===== src/rtl/serial_subtractor.sv =====
// Bit-serial subtractor: computes a - b (mod 2^WIDTH) one bit per clock, LSB first,
// with a final borrow flag, behind a start/done handshake.
module serial_subtractor #(
    parameter int unsigned WIDTH = 8
) (
    input  logic             clk,
    input  logic             rst,
    input  logic             start,
    input  logic [WIDTH-1:0] a,
    input  logic [WIDTH-1:0] b,
    output logic             busy,
    output logic             done,
    output logic [WIDTH-1:0] diff,
    output logic             borrow_out,
    output logic             diff_bit,
    output logic             bit_valid
);

    localparam int unsigned CntW = $clog2(WIDTH);

    typedef enum logic [1:0] {
        StIdle,
        StRun,
        StDone
    } state_e;

    state_e           state_q, state_d;
    logic [WIDTH-1:0] sa_q, sa_d;
    logic [WIDTH-1:0] sb_q, sb_d;
    logic [WIDTH-1:0] sd_q, sd_d;
    logic             br_q, br_d;
    logic [CntW-1:0]  cnt_q, cnt_d;
    logic [WIDTH-1:0] diff_q, diff_d;
    logic             borrow_q, borrow_d;
    logic             diff_bit_q, diff_bit_d;
    logic             bit_valid_q, bit_valid_d;
    logic             done_q, done_d;
    logic             busy_q, busy_d;

    // Full-subtractor cell on the current LSBs
    logic cell_d;
    logic cell_br;

    always_comb begin
        cell_d  = sa_q[0] ^ sb_q[0] ^ br_q;
        cell_br = (~sa_q[0] & sb_q[0]) | (~(sa_q[0] ^ sb_q[0]) & br_q);
    end

    always_comb begin
        state_d     = state_q;
        sa_d        = sa_q;
        sb_d        = sb_q;
        sd_d        = sd_q;
        br_d        = br_q;
        cnt_d       = cnt_q;
        diff_d      = diff_q;
        borrow_d    = borrow_q;
        diff_bit_d  = diff_bit_q;
        bit_valid_d = 1'b0;
        done_d      = 1'b0;
        busy_d      = busy_q;

        unique case (state_q)
            StIdle: begin
                if (start) begin
                    sa_d    = a;
                    sb_d    = b;
                    sd_d    = '0;
                    br_d    = 1'b0;
                    cnt_d   = '0;
                    busy_d  = 1'b1;
                    state_d = StRun;
                end
            end
            StRun: begin
                sa_d        = {1'b0, sa_q[WIDTH-1:1]};
                sb_d        = {1'b0, sb_q[WIDTH-1:1]};
                sd_d        = {cell_d, sd_q[WIDTH-1:1]};
                br_d        = cell_br;
                diff_bit_d  = cell_d;
                bit_valid_d = 1'b1;
                cnt_d       = cnt_q + CntW'(1);
                if (cnt_q == CntW'(WIDTH - 1)) begin
                    // Last bit: publish the result on the same edge it completes
                    cnt_d    = '0;
                    diff_d   = {cell_d, sd_q[WIDTH-1:1]};
                    borrow_d = cell_br;
                    done_d   = 1'b1;
                    busy_d   = 1'b0;
                    state_d  = StDone;
                end
            end
            StDone: begin
                state_d = StIdle;
            end
            default: begin
                state_d = StIdle;
            end
        endcase
    end

    always_ff @(posedge clk) begin
        if (rst) begin
            state_q     <= StIdle;
            sa_q        <= '0;
            sb_q        <= '0;
            sd_q        <= '0;
            br_q        <= 1'b0;
            cnt_q       <= '0;
            diff_q      <= '0;
            borrow_q    <= 1'b0;
            diff_bit_q  <= 1'b0;
            bit_valid_q <= 1'b0;
            done_q      <= 1'b0;
            busy_q      <= 1'b0;
        end else begin
            state_q     <= state_d;
            sa_q        <= sa_d;
            sb_q        <= sb_d;
            sd_q        <= sd_d;
            br_q        <= br_d;
            cnt_q       <= cnt_d;
            diff_q      <= diff_d;
            borrow_q    <= borrow_d;
            diff_bit_q  <= diff_bit_d;
            bit_valid_q <= bit_valid_d;
            done_q      <= done_d;
            busy_q      <= busy_d;
        end
    end

    assign busy       = busy_q;
    assign done       = done_q;
    assign diff       = diff_q;
    assign borrow_out = borrow_q;
    assign diff_bit   = diff_bit_q;
    assign bit_valid  = bit_valid_q;

endmodule


===== config.mk =====
export PLATFORM = ihp-sg13g2
export DESIGN_NAME = serial_subtractor
export DESIGN_NICKNAME = d
export VERILOG_FILES = /design/src/rtl/serial_subtractor.sv
export SDC_FILE = /design/constraint.sdc
export NUM_CORES = 1
export LEC_CHECK = 0
export BUFFER_PORTS_ARGS = -buffer_cell sg13g2_buf_2
export CAP_MARGIN = 20
export CORE_ASPECT_RATIO = 1.5
export CORE_MARGIN = 30
export CORE_UTILIZATION = 50
export CTS_CLUSTER_DIAMETER = 120
export DETAILED_ROUTE_END_ITERATION = 6
export MAX_ROUTING_LAYER = Metal4
export PLACE_DENSITY = 0.73
export SYNTH_ARGS = -nofsm -noshare
export SYNTH_HDL_FRONTEND = slang
export SYNTH_SLANG_ARGS = --single-unit
export TNS_END_PERCENT = 100

===== constraint.sdc =====
create_clock -name clk -period 1.9 [get_ports clk]
set_input_delay 0.38 -clock clk [delete_from_list [all_inputs] [get_ports clk]]
set_output_delay 0.38 -clock clk [all_outputs]
set_load 0.01 [all_outputs]

==> results of run 1 <==
[cell usage in the layout (no fill, tap or decap), types with 8 or more instances in the layout]
cell type / count
buf_2: 32
buf_4: 9
tiehi: 42
inv_1: 8
nor3_1: 17
a22oi_1: 11
dfrbpq_1: 42
nand2_1: 20
mux2_1: 15
a21oi_1: 11
nor2_1: 48
buf_1: 16
[worst register-to-register path, delay by kind of cell (launching register included)]
family	cells	stage delay, ns
buffers and inverters	3	0.48
flip-flops	1	0.19
AND/OR/NAND/NOR	4	0.38
[layout make-up]
type	count	area (sq um)	area share, %
clock buffers	9	131	3.05
clock inverters	6	32.7	0.762
inverters	2	10.9	0.254
multi-input cells	138	1340	31.4
flip-flops and latches	42	2060	48.0
tie cells	42	305	7.11
repair buffers	48	406	9.48
[final timing paths]
kind                               end                    start
setup reg to reg  sb_q[2]$_SDFFE_PP0P_  state_q[0]$_SDFFE_PP0P_
setup / recovery  sb_q[2]$_SDFFE_PP0P_  state_q[0]$_SDFFE_PP0P_
hold / removal    diff[7]$_SDFFE_PP0P_     diff[7]$_SDFFE_PP0P_
hold reg to reg   diff[7]$_SDFFE_PP0P_     diff[7]$_SDFFE_PP0P_
[where the power goes]
| group | internal, mW | switching, mW |
|---|---|---|
| Combinational | 0.0580 | 0.0690 |
| Sequential | 1.24 | 0.0138 |
| Clock | 0.183 | 0.196 |
| Total | 1.48 | 0.279 |
[Yosys cell counts]
| master | n |
|---|---|
| buf_1 | 5 |
| xnor2_1 | 2 |
| or2_1 | 1 |
| tiehi | 1 |
| inv_1 | 2 |
| nor2b_1 | 1 |
| dfrbpq_1 | 42 |
| a22oi_1 | 11 |
| buf_2 | 1 |
| nand2b_1 | 1 |
| mux2_2 | 1 |
| a21o_1 | 1 |
| buf_8 | 7 |
| nor2b_2 | 2 |
| nand4_1 | 1 |
| mux2_1 | 15 |
| nor2_1 | 48 |
| and4_1 | 2 |
| a21oi_1 | 11 |
| nand2b_2 | 1 |
| nand2_1 | 20 |
| buf_4 | 1 |
| a21oi_2 | 1 |
| nor2_2 | 2 |
| nor3_1 | 17 |
[logic make-up (layout without fill, tap and decap cells)]
group	count (synthesis)	in the layout	synth area share, %
xor gates and xnor gates	2	2	0.797
DFF	42	42	56.5
buffers and inverters	16	65	6.47
and+or+nand+nor	96	96	21.3
AOI/OAI and AO/OA	24	24	6.76
muxes	16	16	8.01
other	1	42	0.199
[state kept, by name (all words and copies together), names as in the netlist]
name	cells
busy	1
sd_q	7
bit_valid	1
diff_bit	1
cnt_q	3
diff	8
borrow_out	1
br_q	1
sa_q	8
state_q	2
sb_q	8
done	1
[metal layers]
metal | track usage (%) | share of wire, % | vias up
Metal5 | - | 0 | -
Metal3 | 5.40 | 37 | 16
Metal2 | 12.3 | 62 | 637
Metal4 | 0 | 1.1 | 0
Metal1 | - | - | 828
==> impl_table.tex, run 1 <==
\begin{tabular}{lr}
\hline
Metric & Value \\
\hline
\multicolumn{2}{l}{\textbf{Outcome}} \\
Result of the run & completed \\
\multicolumn{2}{l}{\textbf{Worst setup path}} \\
Data arrival time of the worst path & 1.27 ns \\
Cells along the critical path & buf\_1 -> nor2\_2 -> or2\_1 -> buf\_1 -> buf\_1 -> nor2\_1 -> nor3\_1 \\
Most prevalent standard cell on the critical path & buf\_1 \\
Critical-path cell with the highest stage delay & dfrbpq\_1 \\
Delay of the slowest critical-path stage & 0.19 ns \\
Critical path class & reg -> reg \\
Type of element launching the critical path & register \\
Stages on worst setup path & 7 \\
Worst reg2reg path depth & 7 \\
Family with the most delay on the worst path & buffers and inverters \\
Buffers and inverters on the worst path & 3 \\
Setup slack, reg-to-reg & 0.72 ns \\
Kind of capture point of the worst setup path & register \\
Critical Path RT & 1.99 ns \\
Largest fanout of any net on the critical path & 8 \\
\multicolumn{2}{l}{\textbf{Placement}} \\
Post-Place Setup Slack & 0.631 ns \\
Placer Congestion & between 0.6 and 0.7 \\
Post-placement cell count & roughly 270 \\
Post-detailed-placement cell area & between 4000 and 5000 sq um \\
Port Buffers & 31 \\
Total half-perimeter wirelength after legalization and detailed placement & 4820 um \\
\multicolumn{2}{l}{\textbf{Global routing}} \\
Overflow left after global routing & 0 \\
Number of global-route vias before repair & 1,568 \\
Total routing resource utilization after global routing & 5.83\% \\
Global-route wire length before repair & approximately 9900 um \\
Number of antenna violations at the first check in global routing & 0 \\
Largest net degree at the start of global routing & 9 \\
\multicolumn{2}{l}{\textbf{Cells and area}} \\
Nets & roughly 300 \\
Layout-stage area growth over the synthesis result & 17.6\% \\
Final design area excluding fillers & 4290 sq um \\
Antenna Cells & 0 \\
Number of fill cells in the layout & 383 \\
Fraction of final layout cells with drive strength greater than 1 & 16.7\% \\
End-of-flow core utilization & 60.8\% \\
Final standard cell count with taps included and fillers excluded & 287 \\
\multicolumn{2}{l}{\textbf{Synth}} \\
Main area contributors after synthesis & dfrbpq\_1 (56\%), nor2\_1 (9.6\%), mux2\_1 (7.5\%), buf\_8 (4.5\%), nor3\_1 (4.2\%) \\
Count of distinct cell types in the synthesized netlist & 25 \\
Post-synthesis instance total & 197 \\
Post-synthesis sequential element count & 42 \\
Combined area of all synthesized cells & 3650 sq um \\
Top cell type's share of synthesized area & a little under three fifths \\
Synthesis warning total & 1 \\
Share of synthesized area occupied by flip-flops and latches & 56.5\% \\
Yosys top cell by area & dfrbpq\_1 \\
Average cell area after synthesis & 18.5 sq um \\
\multicolumn{2}{l}{\textbf{STA}} \\
Total negative slack for setup checks & 0 ns \\
RSZ-0062 raised after global routing & no \\
Final WS setup & 0.716 ns \\
Number of max-fanout violations in the final report & 0 \\
Clock tree skew after final layout & between 0.002 and 0.003 ns \\
Setup violators final & 0 \\
Worst Hold Margin & 0.298 ns \\
Endpoints failing hold & 0 \\
Pin slew with the least headroom to its limit & about 0.30 ns \\
Worst slew slack as a fraction of its limit & just under 90\% \\
Final number of max-transition violations & 0 \\
Share of the clock period used by the worst path after layout & 62.3\% \\
Maximum clock frequency & $\sim$840 MHz \\
Time the worst path needs with I/O delays and setup & 1.18 ns \\
\multicolumn{2}{l}{\textbf{Drt}} \\
Total number of vias & 1,481 \\
Wire per inst & 20.9 um \\
Routed Antenna Nets & 0 \\
Number of design rule violations left after detail routing & 0 \\
Pre-Repair DR Iteration Count & 4 \\
Wire length on Metal4 & 69 um \\
Vias per cell & 5.16 \\
Wire length on Metal3 & 2220 um \\
Count of routing violations after the opening detailed-route iteration & 96 \\
Detailed Route WL & $\sim$6000 um \\
WL Metal2 & 3720 um \\
\multicolumn{2}{l}{\textbf{Floorplanning}} \\
Taps Inserted & 0 \\
Die outline area & 21,300 sq um \\
Placement Rows & 27 \\
Die W & about 130 um \\
Effective utilization at floorplan & 51.7\% \\
Core area & between 7000 and 8000 sq um \\
Chip height & 165 um \\
I/O pin total & 32 \\
\multicolumn{2}{l}{\textbf{Clock network}} \\
Hold buffer count at CTS & 0 \\
Post-CTS Setup Inserts & 0 \\
Insertion delay of the later-clocked pin in the worst-skew pair & 0.23 ns \\
Cells resized by post-CTS repair & 0 \\
TritonCTS Buffers & 9 \\
Master cell of the clock root buffer & buf\_4 \\
Number of levels in the clock H-tree & 3 \\
Clock tree from TritonCTS & built \\
Count of clock tree sinks & 42 \\
Clock Pin Slew Worst Setup and Hold Paths & 0.04 ns \\
Number of buffers on the longest clock path & 2 \\
\multicolumn{2}{l}{\textbf{Power and ir drop}} \\
Total power density per cell area & 410 nW/um\^{}2 \\
Total leakage power & 191 nW \\
Total power & 1.76 mW \\
Worst voltage drop across the vdd grid & 3.41 mV \\
\multicolumn{2}{l}{\textbf{Min path}} \\
Hold crit path type & reg -> reg \\
Hold Path Depth & 2 \\
\multicolumn{2}{l}{\textbf{Flow run}} \\
Max-capacitance violation count & 0 \\
\hline
\end{tabular}
(Power assumes the default switching activity.)
==> run 2: changes to the inputs <==
clock period = 1.2 ns   (was 1.9 ns; I/O delays follow)
==> impl_table.tex, run 2 (synthesized netlist as in run 1, its figures left out) <==
\begin{tabular}{lr}
\hline
Metric & Value \\
\hline
\multicolumn{2}{l}{\textbf{STA}} \\
Number of max-fanout violations in the final report & 0 \\
Setup violators final & 0 \\
Pin slew with the least headroom to its limit & about 0.3 ns \\
Time the worst path needs with I/O delays and setup & 1.05 ns \\
Clock tree skew after final layout & 0.00199 ns \\
Endpoints failing hold & 0 \\
Total negative slack for setup checks & 0 ns \\
Worst slew slack as a fraction of its limit & 88.0\% \\
Maximum clock frequency & 949 MHz \\
RSZ-0062 raised after global routing & no \\
Final number of max-transition violations & 0 \\
Share of the clock period used by the worst path after layout & 87.8\% \\
\multicolumn{2}{l}{\textbf{Worst setup path}} \\
Kind of capture point of the worst setup path & register \\
Critical-path cell with the highest stage delay & and4\_1 \\
Delay of the slowest critical-path stage & around 0.26 ns \\
Critical path class & reg -> reg \\
Data arrival time of the worst path & 1.14 ns \\
Type of element launching the critical path & register \\
Stages on worst setup path & 5 \\
Cells along the critical path & nor2b\_2 -> and4\_1 -> buf\_1 -> nor2\_1 -> nor3\_1 \\
Family with the most delay on the worst path & simple AND/OR/NAND/NOR gates \\
Critical Path RT & 1.29 ns \\
Largest fanout of any net on the critical path & 7 \\
Worst reg2reg path depth & 5 \\
Buffers and inverters on the worst path & 1 \\
\multicolumn{2}{l}{\textbf{Floorplanning}} \\
Core area & 7050 sq um \\
Die outline area & 21,300 sq um \\
I/O pin total & 32 \\
Effective utilization at floorplan & between 50\% and 60\% \\
Placement Rows & 27 \\
Chip height & 165 um \\
Die W & 130 um \\
Taps Inserted & 0 \\
\multicolumn{2}{l}{\textbf{Placement}} \\
Total half-perimeter wirelength after legalization and detailed placement & 4910 um \\
Post-placement cell count & $\sim$280 \\
Placer Congestion & 0.597 \\
Port Buffers & 31 \\
Post-detailed-placement cell area & 4150 sq um \\
\multicolumn{2}{l}{\textbf{Cells and area}} \\
Most common library cell in the layout ignoring fill and taps & nor2\_1 \\
Number of fill cells in the layout & approximately 380 \\
Final design area excluding fillers & between 4000 and 5000 sq um \\
End-of-flow core utilization & 61.2\% \\
Fraction of final layout cells with drive strength greater than 1 & between 10\% and 20\% \\
Nets & 305 \\
Most used cells in the layout excluding fill and tap cells & nor2\_1 (48), dfrbpq\_1 (42), tiehi (42) \\
Final standard cell count with taps included and fillers excluded & 290 \\
Layout-stage area growth over the synthesis result & 18.5\% \\
Antenna Cells & 0 \\
\multicolumn{2}{l}{\textbf{Drt}} \\
Count of routing violations after the opening detailed-route iteration & 78 \\
Number of design rule violations left after detail routing & 0 \\
Vias per cell & 5.14 \\
Wire per inst & 21.4 um \\
WL Metal2 & 3870 um \\
Wire length on Metal3 & 2290 um \\
Total number of vias & 1,492 \\
Detailed Route WL & 6220 um \\
Pre-Repair DR Iteration Count & 4 \\
Routed Antenna Nets & 0 \\
Wire length on Metal4 & 51 um \\
\multicolumn{2}{l}{\textbf{Flow run}} \\
Max-capacitance violation count & 0 \\
\multicolumn{2}{l}{\textbf{Min path}} \\
Hold Path Depth & 2 \\
Hold crit path type & in -> reg \\
\multicolumn{2}{l}{\textbf{Clock network}} \\
Number of levels in the clock H-tree & 3 \\
Hold buffer count at CTS & 0 \\
Post-CTS Setup Inserts & 0 \\
Count of clock tree sinks & between 40 and 50 \\
TritonCTS Buffers & 9 \\
Clock tree from TritonCTS & built \\
Master cell of the clock root buffer & buf\_4 \\
Clock Pin Slew Worst Setup and Hold Paths & 0.04 ns \\
Insertion delay of the later-clocked pin in the worst-skew pair & 0.22 ns \\
Number of buffers on the longest clock path & 2 \\
Cells resized by post-CTS repair & 0 \\
\multicolumn{2}{l}{\textbf{Power and ir drop}} \\
Clock power frac & 21.7\% \\
Total power & 2.79 mW \\
Total leakage power & 188 nW \\
Switching power & 0.451 mW \\
Total power density per cell area & 647 nW/um\^{}2 \\
Combinational share of power & $\sim$7.3\% \\
Switch share & 16.1\% \\
Sequential fraction of design power & between 70\% and 80\% \\
Worst voltage drop across the vdd grid & 4.82 mV \\
Internal power & roughly 2.3 mW \\
\multicolumn{2}{l}{\textbf{Global routing}} \\
Number of global-route vias before repair & 1,524 \\
Global-route wire length before repair & about 9800 um \\
Total routing resource utilization after global routing & 5.81\% \\
Overflow left after global routing & 0 \\
Number of antenna violations at the first check in global routing & 0 \\
Largest net degree at the start of global routing & 9 \\
\multicolumn{2}{l}{\textbf{Outcome}} \\
Result of the run & completed \\
\hline
\end{tabular}
-- run 2: cell types whose count changed in the layout (fill, tap and decap cells not counted) --
cell and delta:
buf_1 -2, buf_2 +5
-- run 2: power groups by stage --
stage / Clock [mW] / Combinational [mW] / Sequential (mW)
2_1_floorplan: 0 / 0.166 / 2.00
3_3_place_gp: 0 / 0.199 / 2.00
3_5_place_dp: 0 / 0.201 / 2.01
4_1_cts: 0.619 / 0.203 / 1.98
5_1_grt: 0.671 / 0.229 / 1.99
6_report: 0.608 / 0.204 / 1.98
-- run 2: final cells by class --
class                           instances  area (sq um)  area share [%]
Multi-Input combinational cell        138          1340            31.1
Inverter                                2          10.9           0.252
Sequential cell                        42          2060            47.6
Clock buffer                            9           131            3.03
Timing Repair Buffer                   51           437            10.1
Tie cell                               42           305            7.06
Clock inverter                          6          32.7           0.756
-- run 2: worst paths after layout --
path,startpoint,endpoint,slack [ns]
max,cnt_q[0]$_SDFFE_PP0P_,borrow_out$_SDFFE_PP0P_,0.15
min,rst,busy$_SDFFE_PP0P_,0.19
max reg2reg,cnt_q[0]$_SDFFE_PP0P_,borrow_out$_SDFFE_PP0P_,0.15
min reg2reg,diff[4]$_SDFFE_PP0P_,diff[4]$_SDFFE_PP0P_,0.30
-- run 2: metrics by stage --
step                      hold slack (ns)  setup WS, ns
after detailed placement            0.291         0.142
after global placement              0.285         0.190
final                               0.188         0.146
after global routing                0.182        0.0858
after CTS                           0.187         0.151
after floorplan                     0.274         0.320
-- run 2: layer usage --
metal,vias to the layer above,track usage [%],share of wire (%)
Metal1,835,-,-
Metal5,-,-,0
Metal3,10,5.43,37
Metal4,0,0,0.82
Metal2,647,12.2,62
==> run 3: changes to the inputs <==
RECOVER_POWER = 25   (was unset)
==> impl_table.tex, run 3 (synthesized netlist as in run 1, its figures left out) <==
\begin{tabular}{lr}
\hline
Metric & Value \\
\hline
\multicolumn{2}{l}{\textbf{Outcome}} \\
Result of the run & completed \\
\multicolumn{2}{l}{\textbf{Worst setup path}} \\
Delay of the slowest critical-path stage & 0.26 ns \\
Type of element launching the critical path & register \\
Worst reg2reg path depth & 5 \\
Launching point of the worst reg2reg path & cnt\_q[0]\$\_SDFFE\_PP0P\_ \\
Critical-path cell with the highest stage delay & and4\_1 \\
Buffers and inverters on the worst path & 1 \\
Data arrival time of the worst path & 1.14 ns \\
Cells along the critical path & nor2b\_2 -> and4\_1 -> buf\_1 -> nor2\_1 -> nor3\_1 \\
Critical Path RT & 1.29 ns \\
Family with the most delay on the worst path & simple AND/OR/NAND/NOR gates \\
Setup slack, reg-to-reg & 0.15 ns \\
Stages on worst setup path & 5 \\
Startpoint of the most critical setup path & cnt\_q[0]\$\_SDFFE\_PP0P\_ \\
Capture point of the worst reg-to-reg path & borrow\_out\$\_SDFFE\_PP0P\_ \\
Critical path class & reg -> reg \\
Worst Setup EP & borrow\_out\$\_SDFFE\_PP0P\_ \\
Largest fanout of any net on the critical path & 7 \\
Kind of capture point of the worst setup path & register \\
\multicolumn{2}{l}{\textbf{Floorplanning}} \\
Die outline area & 21,300 sq um \\
I/O pin total & 32 \\
Placement Rows & 27 \\
Effective utilization at floorplan & roughly half \\
Core area & 7050 sq um \\
Chip height & around 160 um \\
Die W & 130 um \\
Taps Inserted & 0 \\
\multicolumn{2}{l}{\textbf{Clock network}} \\
Count of clock tree sinks & 42 \\
Hold buffer count at CTS & 0 \\
Post-CTS Setup Inserts & 0 \\
Number of levels in the clock H-tree & 3 \\
Clock Pin Slew Worst Setup and Hold Paths & 0.04 ns \\
Master cell of the clock root buffer & buf\_4 \\
Insertion delay of the later-clocked pin in the worst-skew pair & 0.22 ns \\
TritonCTS Buffers & 9 \\
Clock tree from TritonCTS & built \\
Number of buffers on the longest clock path & 2 \\
Cells resized by post-CTS repair & 0 \\
\multicolumn{2}{l}{\textbf{STA}} \\
Pin slew with the least headroom to its limit & 0.300 ns \\
Final number of max-transition violations & 0 \\
RSZ-0062 raised after global routing & no \\
Worst slew slack as a fraction of its limit & 88.0\% \\
Clock tree skew after final layout & 0.00167 ns \\
Maximum clock frequency & 949 MHz \\
Setup violators final & 0 \\
Total negative slack for setup checks & 0 ns \\
Worst Hold Margin & 0.187 ns \\
Final WS setup & 0.146 ns \\
Time the worst path needs with I/O delays and setup & 1.05 ns \\
Endpoints failing hold & 0 \\
Share of the clock period used by the worst path after layout & 87.8\% \\
Number of max-fanout violations in the final report & 0 \\
\multicolumn{2}{l}{\textbf{Power and ir drop}} \\
Worst voltage drop across the vdd grid & 4.81 mV \\
Total leakage power & 188 nW \\
Total power density per cell area & between 600 and 700 nW/um\^{}2 \\
\multicolumn{2}{l}{\textbf{Global routing}} \\
Largest net degree at the start of global routing & 9 \\
Total routing resource utilization after global routing & around 5.8\% \\
Overflow left after global routing & 0 \\
Global route hottest layer & Metal2 \\
Global routing usage on Metal4 & 0\% \\
Number of antenna violations at the first check in global routing & 0 \\
Number of global-route vias before repair & 1,524 \\
Metal3 global-route usage & 5.43\% \\
Fraction of Metal2 tracks used by global routing & 12.2\% \\
Global-route wire length before repair & 9790 um \\
\multicolumn{2}{l}{\textbf{Cells and area}} \\
Final design area excluding fillers & $\sim$4300 sq um \\
Final standard cell count with taps included and fillers excluded & 290 \\
Most common library cell in the layout ignoring fill and taps & nor2\_1 \\
Number of fill cells in the layout & a little under 400 \\
Antenna Cells & 0 \\
Layout-stage area growth over the synthesis result & 17.8\% \\
Fraction of final layout cells with drive strength greater than 1 & 13.8\% \\
Most used cells in the layout excluding fill and tap cells & nor2\_1 (48), dfrbpq\_1 (42), tiehi (42) \\
Total area of sequential cells & 2060 sq um \\
Nets & between 300 and 400 \\
Combined area of the multi-input logic cells & 1340 sq um \\
\multicolumn{2}{l}{\textbf{Placement}} \\
Port Buffers & 31 \\
Post-placement cell count & 275 \\
Total half-perimeter wirelength after legalization and detailed placement & between 4000 and 5000 um \\
Post-detailed-placement cell area & 4150 sq um \\
Placer Congestion & 0.597 \\
Post-Place Setup Slack & 0.142 ns \\
\multicolumn{2}{l}{\textbf{Drt}} \\
Detailed Route WL & 6220 um \\
Count of routing violations after the opening detailed-route iteration & 73 \\
Wire per inst & around 21 um \\
Routed Antenna Nets & 0 \\
Number of design rule violations left after detail routing & 0 \\
Vias per cell & 5.16 \\
Pre-Repair DR Iteration Count & 4 \\
Total number of vias & $\sim$1,500 \\
\multicolumn{2}{l}{\textbf{Flow run}} \\
Max-capacitance violation count & 0 \\
\multicolumn{2}{l}{\textbf{Min path}} \\
Hold crit path type & in -> reg \\
\hline
\end{tabular}
## run 3: cell types whose count changed in the layout (fill, tap and decap cells not counted)
| cell | before | now |
|---|---|---|
| buf_1 | 14 | 27 |
| buf_2 | 37 | 24 |
## run 3: layout make-up
cell class / instances / area share (%)
Multi-Input combinational cell: 138 / 31.3
Timing Repair Buffer: 51 / 9.63
Inverter: 2 / 0.253
Sequential cell: 42 / 47.9
Tie cell: 42 / 7.10
Clock inverter: 6 / 0.760
Clock buffer: 9 / 3.04
## run 3: how the worst min path moves through the flow
stage                         startpoint                    to  slack, ns  cells past startpoint
detailed placement  diff[2]$_SDFFE_PP0P_  diff[2]$_SDFFE_PP0P_       0.29                      2
global route                         rst     busy$_SDFFE_PP0P_       0.18                      2
global placement    diff[3]$_SDFFE_PP0P_  diff[3]$_SDFFE_PP0P_       0.29                      2
finish                               rst     busy$_SDFFE_PP0P_       0.19                      2
floorplan           sd_q[1]$_SDFFE_PP0P_  diff[0]$_SDFFE_PP0P_       0.27                      2
CTS                                  rst     busy$_SDFFE_PP0P_       0.19                      2
## run 3: power by group
| part | switching [mW] | internal, mW |
|---|---|---|
| registers | 0.0250 | 1.96 |
| logic | 0.109 | 0.0942 |
| clock network | 0.316 | 0.290 |
## run 3: worst reg2reg max path, stage by stage, from the launching register on
cell	delay (ns)
dfrbpq_1	0.23
nor2b_2	0.15
and4_1	0.26
buf_1	0.13
nor2_1	0.05
nor3_1	0.10
## run 3: per-stage QoR
step | power, mW | util [%]
finish | 2.79 | 60.9
global route | 2.88 | 60.9
global placement | 2.20 | 58.9
floorplan | 2.16 | -
CTS | 2.80 | 61.2
detailed placement | 2.21 | 58.9
## run 3: per-layer routing
metal	vias up	wire, um
Metal5	-	0
Metal3	13	2310
Metal2	646	3860
Metal1	836	-
Metal4	0	55
